$ cat src/rtl/ram_readout_fsm.sv
// Read-side controller for the capture BRAM. When the memory is full it walks
// every address once and streams each word out on a valid/ready interface.
module ram_readout_fsm #(
  parameter int ADDR_W = 10,
  parameter int DATA_W = 16,
  parameter int DEPTH  = 1024
) (
  input  logic              clk,
  input  logic              i_rst,
  input  logic              i_mem_full,
  input  logic              i_start,
  output logic              o_read_ena,
  output logic [ADDR_W-1:0] o_read_addr,
  input  logic [DATA_W-1:0] i_read_data,
  output logic [DATA_W-1:0] o_data,
  output logic              o_valid,
  input  logic              i_ready,
  output logic              o_busy,
  output logic              o_done,
  output logic              o_clear_full
);

  typedef enum logic [2:0] {
    S_IDLE,
    S_FETCH,
    S_LATCH,
    S_PRESENT,
    S_DONE
  } state_t;

  localparam logic [ADDR_W-1:0] LAST_ADDR = ADDR_W'(DEPTH - 1);

  state_t              state_q;
  logic [ADDR_W-1:0]   addr_q;
  logic [DATA_W-1:0]   data_q;
  logic                valid_q;
  logic                read_ena_q;
  logic                busy_q;
  logic                done_q;

  // NOTE: all state uses non-blocking assignments so every register samples
  // pre-edge values; the synchronous reset wins over every other input.
  always_ff @(posedge clk) begin
    if (i_rst) begin
      state_q    <= S_IDLE;
      addr_q     <= '0;
      data_q     <= '0;
      valid_q    <= 1'b0;
      read_ena_q <= 1'b0;
      busy_q     <= 1'b0;
      done_q     <= 1'b0;
    end else begin
      read_ena_q <= 1'b0;
      done_q     <= 1'b0;
      case (state_q)
        S_IDLE: begin
          if (i_start && i_mem_full) begin
            state_q    <= S_FETCH;
            addr_q     <= '0;
            read_ena_q <= 1'b1;
            busy_q     <= 1'b1;
          end
        end
        S_FETCH: begin
          state_q <= S_LATCH;
        end
        S_LATCH: begin
          // BRAM output is valid in this cycle, one cycle after the enable.
          data_q  <= i_read_data;
          valid_q <= 1'b1;
          state_q <= S_PRESENT;
        end
        S_PRESENT: begin
          if (i_ready) begin
            valid_q <= 1'b0;
            if (addr_q == LAST_ADDR) begin
              state_q <= S_DONE;
              done_q  <= 1'b1;
            end else begin
              addr_q     <= addr_q + 1'b1;
              read_ena_q <= 1'b1;
              state_q    <= S_FETCH;
            end
          end
        end
        S_DONE: begin
          state_q <= S_IDLE;
          addr_q  <= '0;
          busy_q  <= 1'b0;
        end
        default: begin
          state_q <= S_IDLE;
          busy_q  <= 1'b0;
        end
      endcase
    end
  end

  assign o_read_ena   = read_ena_q;
  assign o_read_addr  = addr_q;
  assign o_data       = data_q;
  assign o_valid      = valid_q;
  assign o_busy       = busy_q;
  assign o_done       = done_q;
  assign o_clear_full = done_q;

endmodule
$ cat config.mk
export PLATFORM = asap7
export DESIGN_NAME = ram_readout_fsm
export DESIGN_NICKNAME = d
export VERILOG_FILES = /design/src/rtl/ram_readout_fsm.sv
export SDC_FILE = /design/constraint.sdc
export NUM_CORES = 1
export LEC_CHECK = 0
export BUFFER_PORTS_ARGS = -buffer_cell BUFx2_ASAP7_75t_R
export CORE_ASPECT_RATIO = 0.7
export CORE_MARGIN = 2
export CORE_UTILIZATION = 40
export CORNER = BC
export CTS_CLUSTER_DIAMETER = 15
export DETAILED_ROUTE_END_ITERATION = 10
export PLACE_DENSITY = 0.68
export SLEW_MARGIN = 20
export SYNTH_ARGS = -nofsm -noshare
export SYNTH_HDL_FRONTEND = slang
export SYNTH_SLANG_ARGS = --single-unit
$ cat constraint.sdc
# times in ps, capacitances in fF
create_clock -name clk -period 205 [get_ports clk]
set_clock_uncertainty 15 [all_clocks]
set_input_delay 20.5 -clock clk [delete_from_list [all_inputs] [get_ports clk]]
set_output_delay 20.5 -clock clk [all_outputs]
set_load 2 [all_outputs]
==> results of run 1 <==
-- logic make-up (layout without fill, tap and decap cells) --
family	Yosys count	count (layout)	share of synthesized area [%]
simple gates	64	64	26.4
buf+inv	52	160	11.5
compound gates	38	38	19.6
flops	33	33	42.5
-- metrics by stage --
stage / instances / setup slack [ps] / total power, mW
2_1_floorplan: 187 / -25.4 / 0.405
3_3_place_gp: 293 / -2.10 / 0.461
3_5_place_dp: 293 / -5.57 / 0.461
5_1_grt: 339 / -3.23 / 0.617
4_1_cts: 339 / 1.56 / 0.601
6_report: 339 / 3.56 / 0.600
-- timing repair --
action / 4_1_cts / 5_1_grt
pin swaps: 1 / 6
hold buffers: 38 / 0
setup endpoints to repair: 6 / 9
setup buffers: 1 / 0
gates resized for setup: 0 / 0
endpoints found under the hold margin: 21 / 0
-- Yosys cell counts --
master,count,area (sq um)
INVx1,41,1.79
DFFHQNx1,33,9.62
OA211x2,20,2.33
NAND2x1,19,1.66
OR3x1,13,1.14
BUFx2,11,0.802
AND3x1,7,0.612
AO32x1,7,0.816
OA21x2,7,0.714
AND2x2,6,0.525
AND4x1,5,0.510
NOR2x1,3,0.262
OR4x1,2,0.204
OR4x2,2,0.233
AND4x2,1,0.117
AND5x1,1,0.117
AO21x1,1,0.0875
AO221x1,1,0.146
AO22x1,1,0.131
AOI221x1,1,0.204
NOR3x1,1,0.160
OR2x2,1,0.0875
OR3x2,1,0.102
OR3x4,1,0.131
OR5x1,1,0.117
-- area by class of cell --
| type | instances | area, sq um |
|---|---|---|
| Multi-Input combinational cell | 102 | 10.4 |
| Inverter | 41 | 1.79 |
| Tap cell | 44 | 1.28 |
| Timing Repair Buffer | 112 | 8.85 |
| Clock buffer | 7 | 0.554 |
| Sequential cell | 33 | 9.64 |
| Fill cell | 312 | 20.4 |
-- state kept, by name, summed over array words and instances, names as in the netlist --
name          flops
o_read_addr      10
o_valid           1
o_read_ena        1
state_q           3
o_clear_full      1
o_busy            1
o_data           16
-- critical path, delay by kind of cell (launching register included) --
kind | cells | cell delay (ps)
and+or+nand+nor | 3 | 81
DFF | 1 | 40
AOI/OAI and AO/OA | 2 | 40
buffers and inverters | 1 | 19
-- worst max-delay path by stage --
stage	start	endpoint	slack, ps	depth (start not counted)
after global routing	o_read_addr[2]	o_read_addr[4]	-3	6
after global placement	o_read_addr[2]	o_read_addr[7]	-2	6
after floorplan	o_read_addr[1]	o_read_addr[0]	-25	5
final	o_read_addr[1]	o_read_addr[7]	4	6
after detailed placement	o_read_addr[1]	o_read_addr[7]	-6	6
after CTS	o_read_addr[0]	o_read_addr[7]	2	6
-- power breakdown --
group          switching (mW)  total, mW  internal, mW
clock network          0.0812      0.132        0.0508
logic                  0.0838      0.185         0.101
registers              0.0119      0.283         0.271
total                   0.177      0.600         0.423
-- per-layer routing --
| layer | share of wire, % | vias up | GRT usage (%) |
|---|---|---|---|
| M7 | 0 | - | 0 |
| M6 | 0 | 0 | 0 |
| M5 | 4.6 | 0 | 1.74 |
| M4 | 10 | 40 | 2.10 |
| M3 | 46 | 140 | 9.58 |
| M2 | 39 | 1030 | 11.7 |
| M1 | - | 849 | - |
-- cells in the final DEF (no fill, tap or decap), types with 7 or more instances in the layout --
master    count
AND3x1        7
AO32x1        7
BUFx2        95
BUFx3        17
DFFHQNx1     32
INVx1        41
NAND2x1      19
OA211x2      20
OA21x2        7
OR3x1        13
==> results_dict.tcl, run 1 <==
set metrics [dict create \
    fin_crit_ps 201 \
    crit_type "reg2reg" \
    ys_warn_count 1 \
    core_area_sq_um 52.9 \
    postSynthCellCount 187 \
    dr_wl_m3_microns 260 \
    grt_pass1_vias 1894 \
    rows 22 \
    io_buffers 51 \
    hold_path_class "in2reg" \
    gp_routability_congestion 0.541 \
    crit_arrival_ps 217 \
    n_antenna_cell 0 \
    synth_area_per_cell_sq_um 0.121 \
    worstSetupStartpointType "flip-flop" \
    area.growth.synth_to_final_pct 43.8 \
    finalHoldViolCount 0 \
    wirelength_m2_microns 220 \
    die_x_microns 13.0 \
    finalCritPeriodShare_pct 98.3 \
    synth-seq-area-share_pct 42.5 \
    finalMaxSlewViolations 0 \
    avgViaCountPerCell 6.07 \
    r2r_start "o_read_addr[1]" \
    dp_hpwl_microns 406 \
    grt_use_total_pct 5.14 \
    crit_slowest_cell "DFFHQNx1" \
    dr.first_iter.drc_count 51 \
    numCtsBuffers 5 \
    vias 2059 \
    grt_max_degree 34 \
    cts_tree "built" \
    synth_area_sq_um 22.6 \
    wl_per_cell_microns 1.66 \
    max_freq_ghz 4.96 \
    required_ps 221 \
    final_core_util_pct 61.5 \
    dieHeight_microns 10.3 \
    ff2ff_path_depth 6 \
    rsz0062_at_grt "yes" \
    clock-sinks 33 \
    whs_ps 5.21 \
    crit_chain "OR5x1, OR3x2, AOI221x1, BUFx6f, OR3x1, OA211x2" \
    cp-end-kind "flip-flop" \
    fin_nets 316 \
    clk_path_buf_depth 2 \
    max-vdd-ir-drop_mv 4.90 \
    drtPass1Iterations 2 \
    holdPathEnd "o_busy" \
    drive_above_1_share_pct 53.9 \
    stdcell_area_sq_um 32.5 \
    clk_pin_slew_worst_paths_ps 24 \
    htreeDepth 2 \
    ioPinCount 52 \
    status "complete, no violations" \
    worst_pin_slew_ps 91.7 \
    ys_ff_latch 33 \
    grt_pass1_wl_microns 897 \
    max-slew-margin-rel_pct 71.3 \
    start_util_pct 42.8 \
    antenna_left 0 \
    whs_path_depth 4 \
    clockRootBuffer "BUFx2" \
    cpPeakStageDelay_ps 40 \
    critPathMaxFanout 5 \
    p_leak_nw 21.7 \
    synth_cell_type_count 25 \
    holdCritStartpoint "i_mem_full" \
    place_area_sq_um 29.1 \
    routed_wirelength_microns 564 \
    wl_m4_microns 57 \
    powerDensity_nw_per_um2 18500 \
    maxCapViolations 0 \
    syn-num-nets 208 \
    finalSetupTns_ps 0 \
    rr_endpoint "o_read_addr[7]" \
    rrSetupSlack_ps 4 \
    dieArea_sq_um 134 \
    grt_remaining_overflow 0 \
    drc 0 \
    worstSkewPairLatency_ps 38 \
    setup_viol 0 \
]
Power figures use the tool's default switching activity.
==> run 2: changes to the inputs <==
--- a/config.mk
+++ b/config.mk
@@ -6,10 +6,10 @@
 export NUM_CORES = 1
 export LEC_CHECK = 0
 export BUFFER_PORTS_ARGS = -buffer_cell BUFx2_ASAP7_75t_R
-export CORE_ASPECT_RATIO = 0.7
 export CORE_MARGIN = 2
 export CORE_UTILIZATION = 40
 export CORNER = BC
+export CTS_BUF_LIST = BUFx4_ASAP7_75t_R BUFx8_ASAP7_75t_R BUFx16f_ASAP7_75t_R
 export CTS_CLUSTER_DIAMETER = 15
 export DETAILED_ROUTE_END_ITERATION = 10
 export PLACE_DENSITY = 0.68
==> results_dict.tcl, run 2 (synthesized netlist as in run 1, its figures left out) <==
set metrics [dict create \
    worstSkewPairLatency_ps 41 \
    drive_above_1_share_pct 54.8 \
    vias 2089 \
    worst_pin_slew_ps 51.2 \
    fin_crit_ps 201 \
    area.growth.synth_to_final_pct 47.2 \
    finalCritPeriodShare_pct 98.0 \
    stdcell_area_sq_um 33.3 \
    dr.first_iter.drc_count 121 \
    grt_pass1_vias 1974 \
    numCtsBuffers 5 \
    rrSetupSlack_ps 4 \
    setup_viol 0 \
    fin_nets 321 \
    grt_max_degree 34 \
    gp_routability_congestion 0.523 \
    whs_ps 3.78 \
    dieArea_sq_um 133 \
    dp_hpwl_microns 401 \
    wl_per_cell_microns 1.60 \
    wirelength_m2_microns 244 \
    crit_type "reg2reg" \
    mostFrequentLayoutCells "89 x BUFx2, 41 x INVx1, 32 x DFFHQNx1" \
    clk_path_buf_depth 2 \
    htreeDepth 2 \
    ioPinCount 52 \
    fillers 317 \
    setup_ws_ps 4.09 \
    highest_layer "M5" \
    finalMaxSlewViolations 0 \
    core_area_sq_um 54.3 \
    grt_remaining_overflow 0 \
    hold_path_class "in2reg" \
    finalHoldViolCount 0 \
    grt_pass1_wl_microns 919 \
    final_core_util_pct 61.3 \
    worstSetupStartpointType "flip-flop" \
    rows 27 \
    io_buffers 51 \
    powerDensity_nw_per_um2 19400 \
    routed_wirelength_microns 569 \
    clk_pin_slew_worst_paths_ps 16 \
    wl_m4_microns 49 \
    max-slew-margin-rel_pct 84.0 \
    drtPass1Iterations 4 \
    die_x_microns 11.5 \
    p_leak_nw 22.1 \
    place_area_sq_um 29.4 \
    crit_arrival_ps 220 \
    cp-end-kind "flip-flop" \
    grt_use_total_pct 5.19 \
    dr_wl_m3_microns 253 \
    clockRootBuffer "BUFx4" \
    clock-sinks 33 \
    dieHeight_microns 11.5 \
    maxCapViolations 0 \
    avgViaCountPerCell 5.88 \
    required_ps 224 \
    drc 0 \
    start_util_pct 41.7 \
    antenna_left 0 \
    max_freq_ghz 4.98 \
    max-vdd-ir-drop_mv 4.47 \
    cts_tree "built" \
    post-place-ws_ps -3.42 \
    n_antenna_cell 0 \
    status "complete, no violations" \
    largest_reg_flops 16 \
    finalSetupTns_ps 0 \
    final_common_cell "BUFx2" \
    critPathMaxFanout 7 \
]
[run 2: cell types whose count changed in the layout (fill, tap and decap cells not counted), moves of 5 or more]
| cell | change |
|---|---|
| BUFx2 | -6 |
| BUFx4 | +6 |
| BUFx3 | +9 |
| BUFx6f | -5 |
[run 2: routing by layer]
| metal | vias up | global-route usage (%) |
|---|---|---|
| M4 | 25 | 1.84 |
| M6 | 0 | 0 |
| M1 | 863 | - |
| M5 | 0 | 1.65 |
| M7 | - | 0 |
| M3 | 120 | 9.62 |
| M2 | 1081 | 12.2 |
[run 2: worst max-delay path, cell delays in order, from the launching register on]
cell and delay (ps):
DFFHQNx1 39, OR5x1 40, OR3x2 29, AOI221x1 14
BUFx3 20, OR3x1 15, OA211x2 20
[run 2: repair_timing]
action / in CTS / in global routing
endpoints found under the hold margin: 21 / 0
setup buffers: 0 / 2
hold buffers: 38 / 0
setup endpoints to repair: 0 / 9
resized for setup: 0 / 1
[run 2: cell type report]
| cell class | count | area [sq um] | share of cell area, % |
|---|---|---|---|
| tap | 54 | 1.57 | 4.73 |
| clock buffer | 7 | 0.787 | 2.36 |
| sequential | 33 | 9.64 | 28.9 |
| clock inverter | 1 | 0.0729 | 0.219 |
| timing repair buffer | 116 | 8.91 | 26.8 |
| inverter | 41 | 1.79 | 5.39 |
| multi-input combinational | 103 | 10.5 | 31.6 |
[run 2: path summary, 6_finish.rpt]
path | from | cells after the start | endpoint
worst max register to register | o_read_addr[0] | 6 | o_read_addr[7]
worst max-delay path | o_read_addr[0] | 6 | o_read_addr[7]
worst min register to register | o_valid | 2 | o_valid
worst min-delay path | i_mem_full | 4 | o_read_ena
[run 2: per-stage QoR]
stage	power, mW	std cells
3_5_place_dp	0.459	306
2_1_floorplan	0.405	187
3_3_place_gp	0.458	306
5_1_grt	0.667	355
6_report	0.647	355
4_1_cts	0.647	352
[run 2: power by group]
part,switching (mW),internal (mW),total (mW),leakage [nW]
sequential,0.0119,0.273,0.285,5.44
clock,0.0833,0.0941,0.177,0.658
combinational,0.0847,0.100,0.185,16.0
